`src/rtl/mux_4to1.sv`:
```
// mux_4to1: 4-lane selector with a combinational output and a one-cycle registered copy.
module mux_4to1 #(
  parameter int DATA_W = 1
) (
  input  logic                clk,
  input  logic                rst,
  input  logic [4*DATA_W-1:0] a,
  input  logic [1:0]          sel,
  input  logic                in_valid,
  output logic [DATA_W-1:0]   y,
  output logic [DATA_W-1:0]   y_q,
  output logic [1:0]          sel_q,
  output logic                out_valid
);
  logic [DATA_W-1:0] y_d;
  logic [1:0]        sel_d;
  logic              valid_d;
  // An unknown select poisons the whole output rather than merging lanes bitwise.
  always_comb begin
    case (sel)
      2'd0:    y = a[0*DATA_W +: DATA_W];
      2'd1:    y = a[1*DATA_W +: DATA_W];
      2'd2:    y = a[2*DATA_W +: DATA_W];
      2'd3:    y = a[3*DATA_W +: DATA_W];
      default: y = {DATA_W{1'bx}};
    endcase
  end
  assign y_d     = rst ? '0 : in_valid ? y : y_q;
  assign sel_d   = rst ? 2'b00 : in_valid ? sel : sel_q;
  assign valid_d = !rst && in_valid;
  always_ff @(posedge clk) begin
    y_q       <= y_d;
    sel_q     <= sel_d;
    out_valid <= valid_d;
  end
endmodule

```
`config.mk`:
```
export PLATFORM = asap7
export DESIGN_NAME = mux_4to1
export DESIGN_NICKNAME = d
export VERILOG_FILES = /design/src/rtl/mux_4to1.sv
export SDC_FILE = /design/constraint.sdc
export NUM_CORES = 1
export LEC_CHECK = 0
export ABC_CLOCK_PERIOD_IN_PS = 130
export BUFFER_PORTS_ARGS = -buffer_cell BUFx2_ASAP7_75t_R
export CORE_AREA = 1 1 5.1 5.3
export CORNER = TC
export DETAILED_ROUTE_END_ITERATION = 10
export DIE_AREA = 0 0 6.1 6.3
export PLACE_DENSITY = 0.46
export RECOVER_POWER = 50
export SLEW_MARGIN = 20
export SYNTH_ARGS = -nofsm -noshare
export SYNTH_HDL_FRONTEND = slang
export SYNTH_SLANG_ARGS = --single-unit
```
`constraint.sdc`:
```
# times in ps, capacitances in fF
create_clock -name clk -period 130 [get_ports clk]
set_input_delay 13 -clock clk [delete_from_list [all_inputs] [get_ports clk]]
set_output_delay 13 -clock clk [all_outputs]
set_load 0.5 [all_outputs]
```
==> results.yml, run 1 <==
cts:
  cts-root-buf: "BUFx2"
  cts.reportedPaths.clkPinSlew_ps: 9
  h-tree-depth: 1
  clkLatencyLatePin_ps: 33
  clock_path_buffers: 2
  cts_tree: "built"
  clkSinkCount: 4
  cts_inserted_buffers: 3
setup_path:
  crit_slowest_cell: "DFFHQNx1"
  worst-r2r-setup-slack_ps: 8
  start_kind: "flip-flop"
  reg2regPathDepth: 3
  timing.rr.end: "y_q"
  cp_slowest_stage_delay_ps: 46
  worst_path_dominant_cell_family: "flip-flops"
  r2r_start: "y_q"
  worstPathRequired_ps: 117
  crit_chain: "INVx1 > BUFx3"
  critical_path_arrival_ps: 113
  critical_path.max_fanout: 2
  cp_num_buf_inv: 2
  end_kind: "primary output"
  crit_type: "flip-flop to primary output"
timing:
  setup_ws_ps: 4.172
  tns_ps: 0
  final-max-slew-violation-count: 0
  tightest_slew_ps: 32.38
  timing.final.crit_period_ps: 125.8
  finalCritPeriodShare_pct: 96.79
  skew_ps: 0
  final-hold-violation-count: 0
  hold_slack_ps: 14.03
  rsz0062_at_grt: "true"
  finalSetupViolCount: 0
  slew_headroom_pct: 89.88
  max_freq_ghz: 7.947
drt:
  viasPerCell: 3.960
  first_pass_iters: 1
  wire_per_inst_um: 0.8267
  postRouteWirelength_um: 62
  vias: 297
  dr.first_iter.drc_count: 0
  ant_nets: 0
  drc: 0
power:
  ir_drop_mv: 4.067
  pwr_density_cell_nw_per_um2: 18440
  p_switching_uw: 23.79
  intPower_uw: 78.65
  switching_share_pct: 23.22
  pwr-share-seq_pct: 39.0
  p_leak_nw: 4.269
  clockPowerShare_pct: 35.8
  power_frac_comb_pct: 25.2
floorplanning:
  die_w_um: 6.100
  initial_core_util_pct: 19.38
  core_area_um2: 16.40
  die_y_um: 6.300
  rows: 15
  die_area_um2: 38.43
  ios: 14
final_layout:
  nets: 56
  instances_no_fill: 75
  diodes: 0
  drive_gt1_share_pct: 62.22
  fin_util_pct: 33.87
  area_growth_pct: 74.79
synth:
  synth_cells: 27
  synth_area_um2: 3.178
  synth_nets: 36
  synthSimpleGateAreaFrac_pct: 22.02
  synthTopCellsByCount: "INVx1 (7), DFFHQNx1 (4), AND2x2 (3)"
  yosysMostFrequentCell: "INVx1"
  synth_comb_area_leader: "compound AO/OA/AOI/OAI gates"
  synth-seq-cells: 4
  synth_top_area_share_pct: 36.70
  avgSynthCellArea_um2: 0.1177
  synth_compound_area_share_pct: 28.90
  synth_top_cell_by_area: "DFFHQNx1"
  synth_ff_type: "DFFHQNx1"
  netlist_top_cells_area: "DFFHQNx1 (37%), INVx1 (9.6%), AND2x2 (8.3%)"
  yosys.area_share.adder_pct: 0
  yosys_warnings: 1
  synth-xor-area-share_pct: 0
  synth-seq-area-share_pct: 36.70
  postSynth.asyncResetShare_pct: 0
  synth.distinct_cells: 12
status:
  status: "finished clean"
global_route:
  overflow: 0
  grt_use_total_pct: 2.384
  first_global_vias: 350
  grt_max_degree: 9
  grt_pass1_wl_um: 110
flow_run:
  drv_cap: 0
place:
  portBuffers: 13
  dp_hpwl_um: 54.50
  pre_cts_ws_ps: -2.281
  placedCellCount: 71
  routabilityCongestion: 0.4573
min_path:
  hold_depth: 2
  worstHoldStart: "in_valid"
  holdPathEnd: "out_valid"
  worstHoldPathType: "input pin to flip-flop"
## what timing repair did
| item | CTS | global route |
|---|---|---|
| setup buffers | 0 | 1 |
| pin swaps | 1 | 1 |
| endpoints found under the hold margin | 0 | 0 |
| gates resized for setup | 2 | 6 |
| hold buffers | 0 | 0 |
| endpoints found under the setup margin | 1 | 4 |
## routing by layer
| metal | vias up | wire length, um | global-route usage [%] |
|---|---|---|---|
| M1 | 124 | - | - |
| M2 | 139 | 13 | 3.064 |
| M3 | 20 | 34 | 4.638 |
| M4 | 14 | 4 | 0.6881 |
| M5 | 0 | 9 | 3.373 |
| M6 | 0 | 0 | 0 |
| M7 | - | 0 | 0 |
## flip-flops by register name, summed over array words and instances, names as in the netlist
register	count
out_valid	1
sel_q	2
y_q	1
## placed cells by master, fill, tap and decap left out
cell type,count
OA21x2,1
AND2x4,1
AO222x2,1
BUFx4f,1
DFFHQNx1,4
INVx1,6
BUFx2,12
INVx2,1
OA211x2,2
AO21x1,2
NAND2x1,2
AND2x2,2
NOR2x1,1
BUFx3,6
AND3x1,2
AO211x2,1
## through the flow
step | total power, mW | instance area (um^2)
floorplan | 0.05370 | 3.178
global placement | 0.06392 | 5.088
detailed placement | 0.06392 | 5.088
CTS | 0.1006 | 5.336
global route | 0.1063 | 5.555
finish | 0.1025 | 5.555
## worst reg2reg max path, stage by stage (launching register included)
cell	delay, ps
DFFHQNx1	48
INVx1	12
BUFx3	19
AO222x2	39
## worst max-delay path by stage
stage | start | to | slack (ps) | cells after the start
after CTS | sel[1] | y | 2 | 5
after detailed placement | sel[1] | y | -2 | 5
final | sel_q[1] | sel_q[1] | 4 | 2
after floorplan | in_valid | y_q | 26 | 3
after global placement | sel[1] | y | -2 | 5
after global routing | sel_q[0] | sel_q[0] | -1 | 2
## power by group through the flow
stage / Sequential [mW] / Combinational (mW) / Clock [mW]
final: 0.0400 / 0.0258 / 0.0367
after CTS: 0.0400 / 0.0236 / 0.0370
after floorplan: 0.0406 / 0.0131 / 0
after global placement: 0.0407 / 0.0233 / 0
after global routing: 0.0400 / 0.0275 / 0.0388
after detailed placement: 0.0407 / 0.0233 / 0
## cell families after synthesis
logic type	count (synthesis)
AND/OR/NAND/NOR	8
buffers and inverters	8
AO/OA/AOI/OAI	7
flip-flops	4
## cell type report
class / count / area [um^2]
Clock buffer: 3 / 0.2187
Fill cell: 100 / 10.85
Inverter: 7 / 0.3208
Multi-Input combinational cell: 15 / 1.677
Sequential cell: 4 / 1.166
Tap cell: 30 / 0.8748
Timing Repair Buffer: 16 / 1.298
(Power assumes the default switching activity.)
==> run 2: changes to the inputs <==
--- a/config.mk
+++ b/config.mk
@@ -5,7 +5,7 @@
 export SDC_FILE = /design/constraint.sdc
 export NUM_CORES = 1
 export LEC_CHECK = 0
-export ABC_CLOCK_PERIOD_IN_PS = 130
+export ABC_CLOCK_PERIOD_IN_PS = 158
 export BUFFER_PORTS_ARGS = -buffer_cell BUFx2_ASAP7_75t_R
 export CORE_AREA = 1 1 5.1 5.3
 export CORNER = TC
==> constraint.sdc (replaced) <==
# times in ps, capacitances in fF
create_clock -name clk -period 158 [get_ports clk]
set_input_delay 15.8 -clock clk [delete_from_list [all_inputs] [get_ports clk]]
set_output_delay 15.8 -clock clk [all_outputs]
set_load 0.5 [all_outputs]
==> run 2 against run 1 <==
  * Global-route usage rose by 0.27 points
  * Count of clock-buffer cells in the layout did not move
  * Core utilization fell by 2.6 points
  * Total power fell by 19%
  * Sequential share of layout area rose by 1.7 points
  * Critical path depth rose by 3
  * Non-clock buffer count fell by 3
  * Clock power fell by 13%
==> results.yml, run 2 (synthesis results as in run 1) <==
final_layout:
  diodes: 0
  final_common_cell: "BUFx2"
  final_cell_mix: "BUFx2 (16), INVx1 (7), DFFHQNx1 (4)"
  top_register: "sel_q"
  drive_gt1_share_pct: 57.14
  largest_register_ffs: 2
  nets: 53
  reg_top3: "sel_q: 2 flops, out_valid: 1 flops, y_q: 1 flops"
  design_area_um2: 5.132
  area_growth_pct: 61.49
  instances_no_fill: 72
  fin_util_pct: 31.29
setup_path:
  cp_num_buf_inv: 3
  end_kind: "primary output"
  cp_slowest_stage_delay_ps: 33
  crit_top_cell: "BUFx2"
  worst_path_dominant_cell_family: "compound AO/OA/AOI/OAI gates"
  start_kind: "input pin"
  crit_type: "input pin to primary output"
  worstPathRequired_ps: 142
  worstSetupPathDepth: 5
  critical_path_arrival_ps: 123
  reg2regPathDepth: 2
  crit_chain: "BUFx2 > INVx1 > AO211x2 > OA21x2 > BUFx2"
  critical_path.max_fanout: 4
  crit_slowest_cell: "AO211x2"
min_path:
  hold_depth: 2
  worstHoldPathType: "input pin to flip-flop"
timing:
  hold_slack_ps: 15.76
  tightest_slew_ps: 32.02
  finalSetupViolCount: 0
  tns_ps: 0
  rsz0062_at_grt: "false"
  finalCritPeriodShare_pct: 87.65
  timing.final.crit_period_ps: 138.5
  final-max-slew-violation-count: 0
  slew_headroom_pct: 89.99
  final-hold-violation-count: 0
  max_freq_ghz: 7.221
  skew_ps: 0
power:
  pwr_density_cell_nw_per_um2: 16070
  power_frac_comb_pct: 21.5
  ir_drop_mv: 3.083
  switching_share_pct: 24.97
  clockPowerShare_pct: 38.6
  p_leak_nw: 3.589
  intPower_uw: 61.88
  p_switching_uw: 20.60
  pwr-share-seq_pct: 39.9
cts:
  cts_inserted_buffers: 3
  cts-resized-gates: 0
  clkLatencyLatePin_ps: 35
  cts.reportedPaths.clkPinSlew_ps: 10
  cts_setup_buffers: 0
  clock_path_buffers: 2
  holdBufCountCts: 0
  cts_tree: "built"
  clkSinkCount: 4
  cts-root-buf: "BUFx2"
  h-tree-depth: 1
drt:
  first_pass_iters: 2
  ant_nets: 0
  dr.first_iter.drc_count: 3
  viasPerCell: 3.847
  postRouteWirelength_um: 64
  wire_per_inst_um: 0.8889
  drc: 0
  vias: 277
global_route:
  grt_pass1_wl_um: 111
  overflow: 0
  grt_use_total_pct: 2.654
  first_global_vias: 311
  grt_max_degree: 9
floorplanning:
  die_area_um2: 38.43
  rows: 15
  ios: 14
  core_area_um2: 16.40
  initial_core_util_pct: 19.38
  die_w_um: 6.100
  die_y_um: 6.300
flow_run:
  drv_cap: 0
place:
  routabilityCongestion: 0.4573
  portBuffers: 13
  placedCellCount: 69
  dp_hpwl_um: 55.60
  dpl_cell_area_um2: 4.913
status:
  status: "finished clean"
run 2: final timing paths:
check                start        end  slack, ps
hold / removal    in_valid  out_valid         16
setup reg to reg       y_q        y_q         53
setup / recovery    sel[1]          y         20
hold reg to reg        y_q        y_q         72
run 2: cell type report:
type | count | area [um^2]
well taps | 30 | 0.8748
fillers | 96 | 11.27
flip-flops and latches | 4 | 1.166
clock buffers | 3 | 0.2187
multi-input cells | 15 | 1.618
inverters | 7 | 0.3062
repair buffers | 13 | 0.9477
run 2: power by group through the flow:
stage	registers, mW	clock network (mW)	logic (mW)
2_1_floorplan	0.0334	0	0.0108
3_5_place_dp	0.0335	0	0.0181
3_3_place_gp	0.0335	0	0.0181
4_1_cts	0.0329	0.0327	0.0181
5_1_grt	0.0329	0.0352	0.0189
6_report	0.0329	0.0319	0.0177
run 2: through the flow:
| step | worst slack, ps | total power [mW] |
|---|---|---|
| after CTS | 18.48 | 0.08359 |
| after global placement | 19.26 | 0.05154 |
| after global routing | 14.90 | 0.08700 |
| after detailed placement | 18.49 | 0.05153 |
| after floorplan | 51.40 | 0.04418 |
| final | 19.52 | 0.08249 |
run 2: layer usage:
| metal | vias up | GRT usage (%) | wire, um |
|---|---|---|---|
| M2 | 123 | 2.866 | 15 |
| M1 | 118 | - | - |
| M3 | 21 | 4.719 | 30 |
| M5 | 0 | 4.244 | 12 |
| M7 | - | 0 | 0 |
| M6 | 0 | 0 | 0 |
| M4 | 15 | 1.491 | 5 |
run 2: worst reg2reg max path, stage by stage (launching register included):
cell and delay [ps]:
DFFHQNx1 48, INVx1 12, AO222x2 40
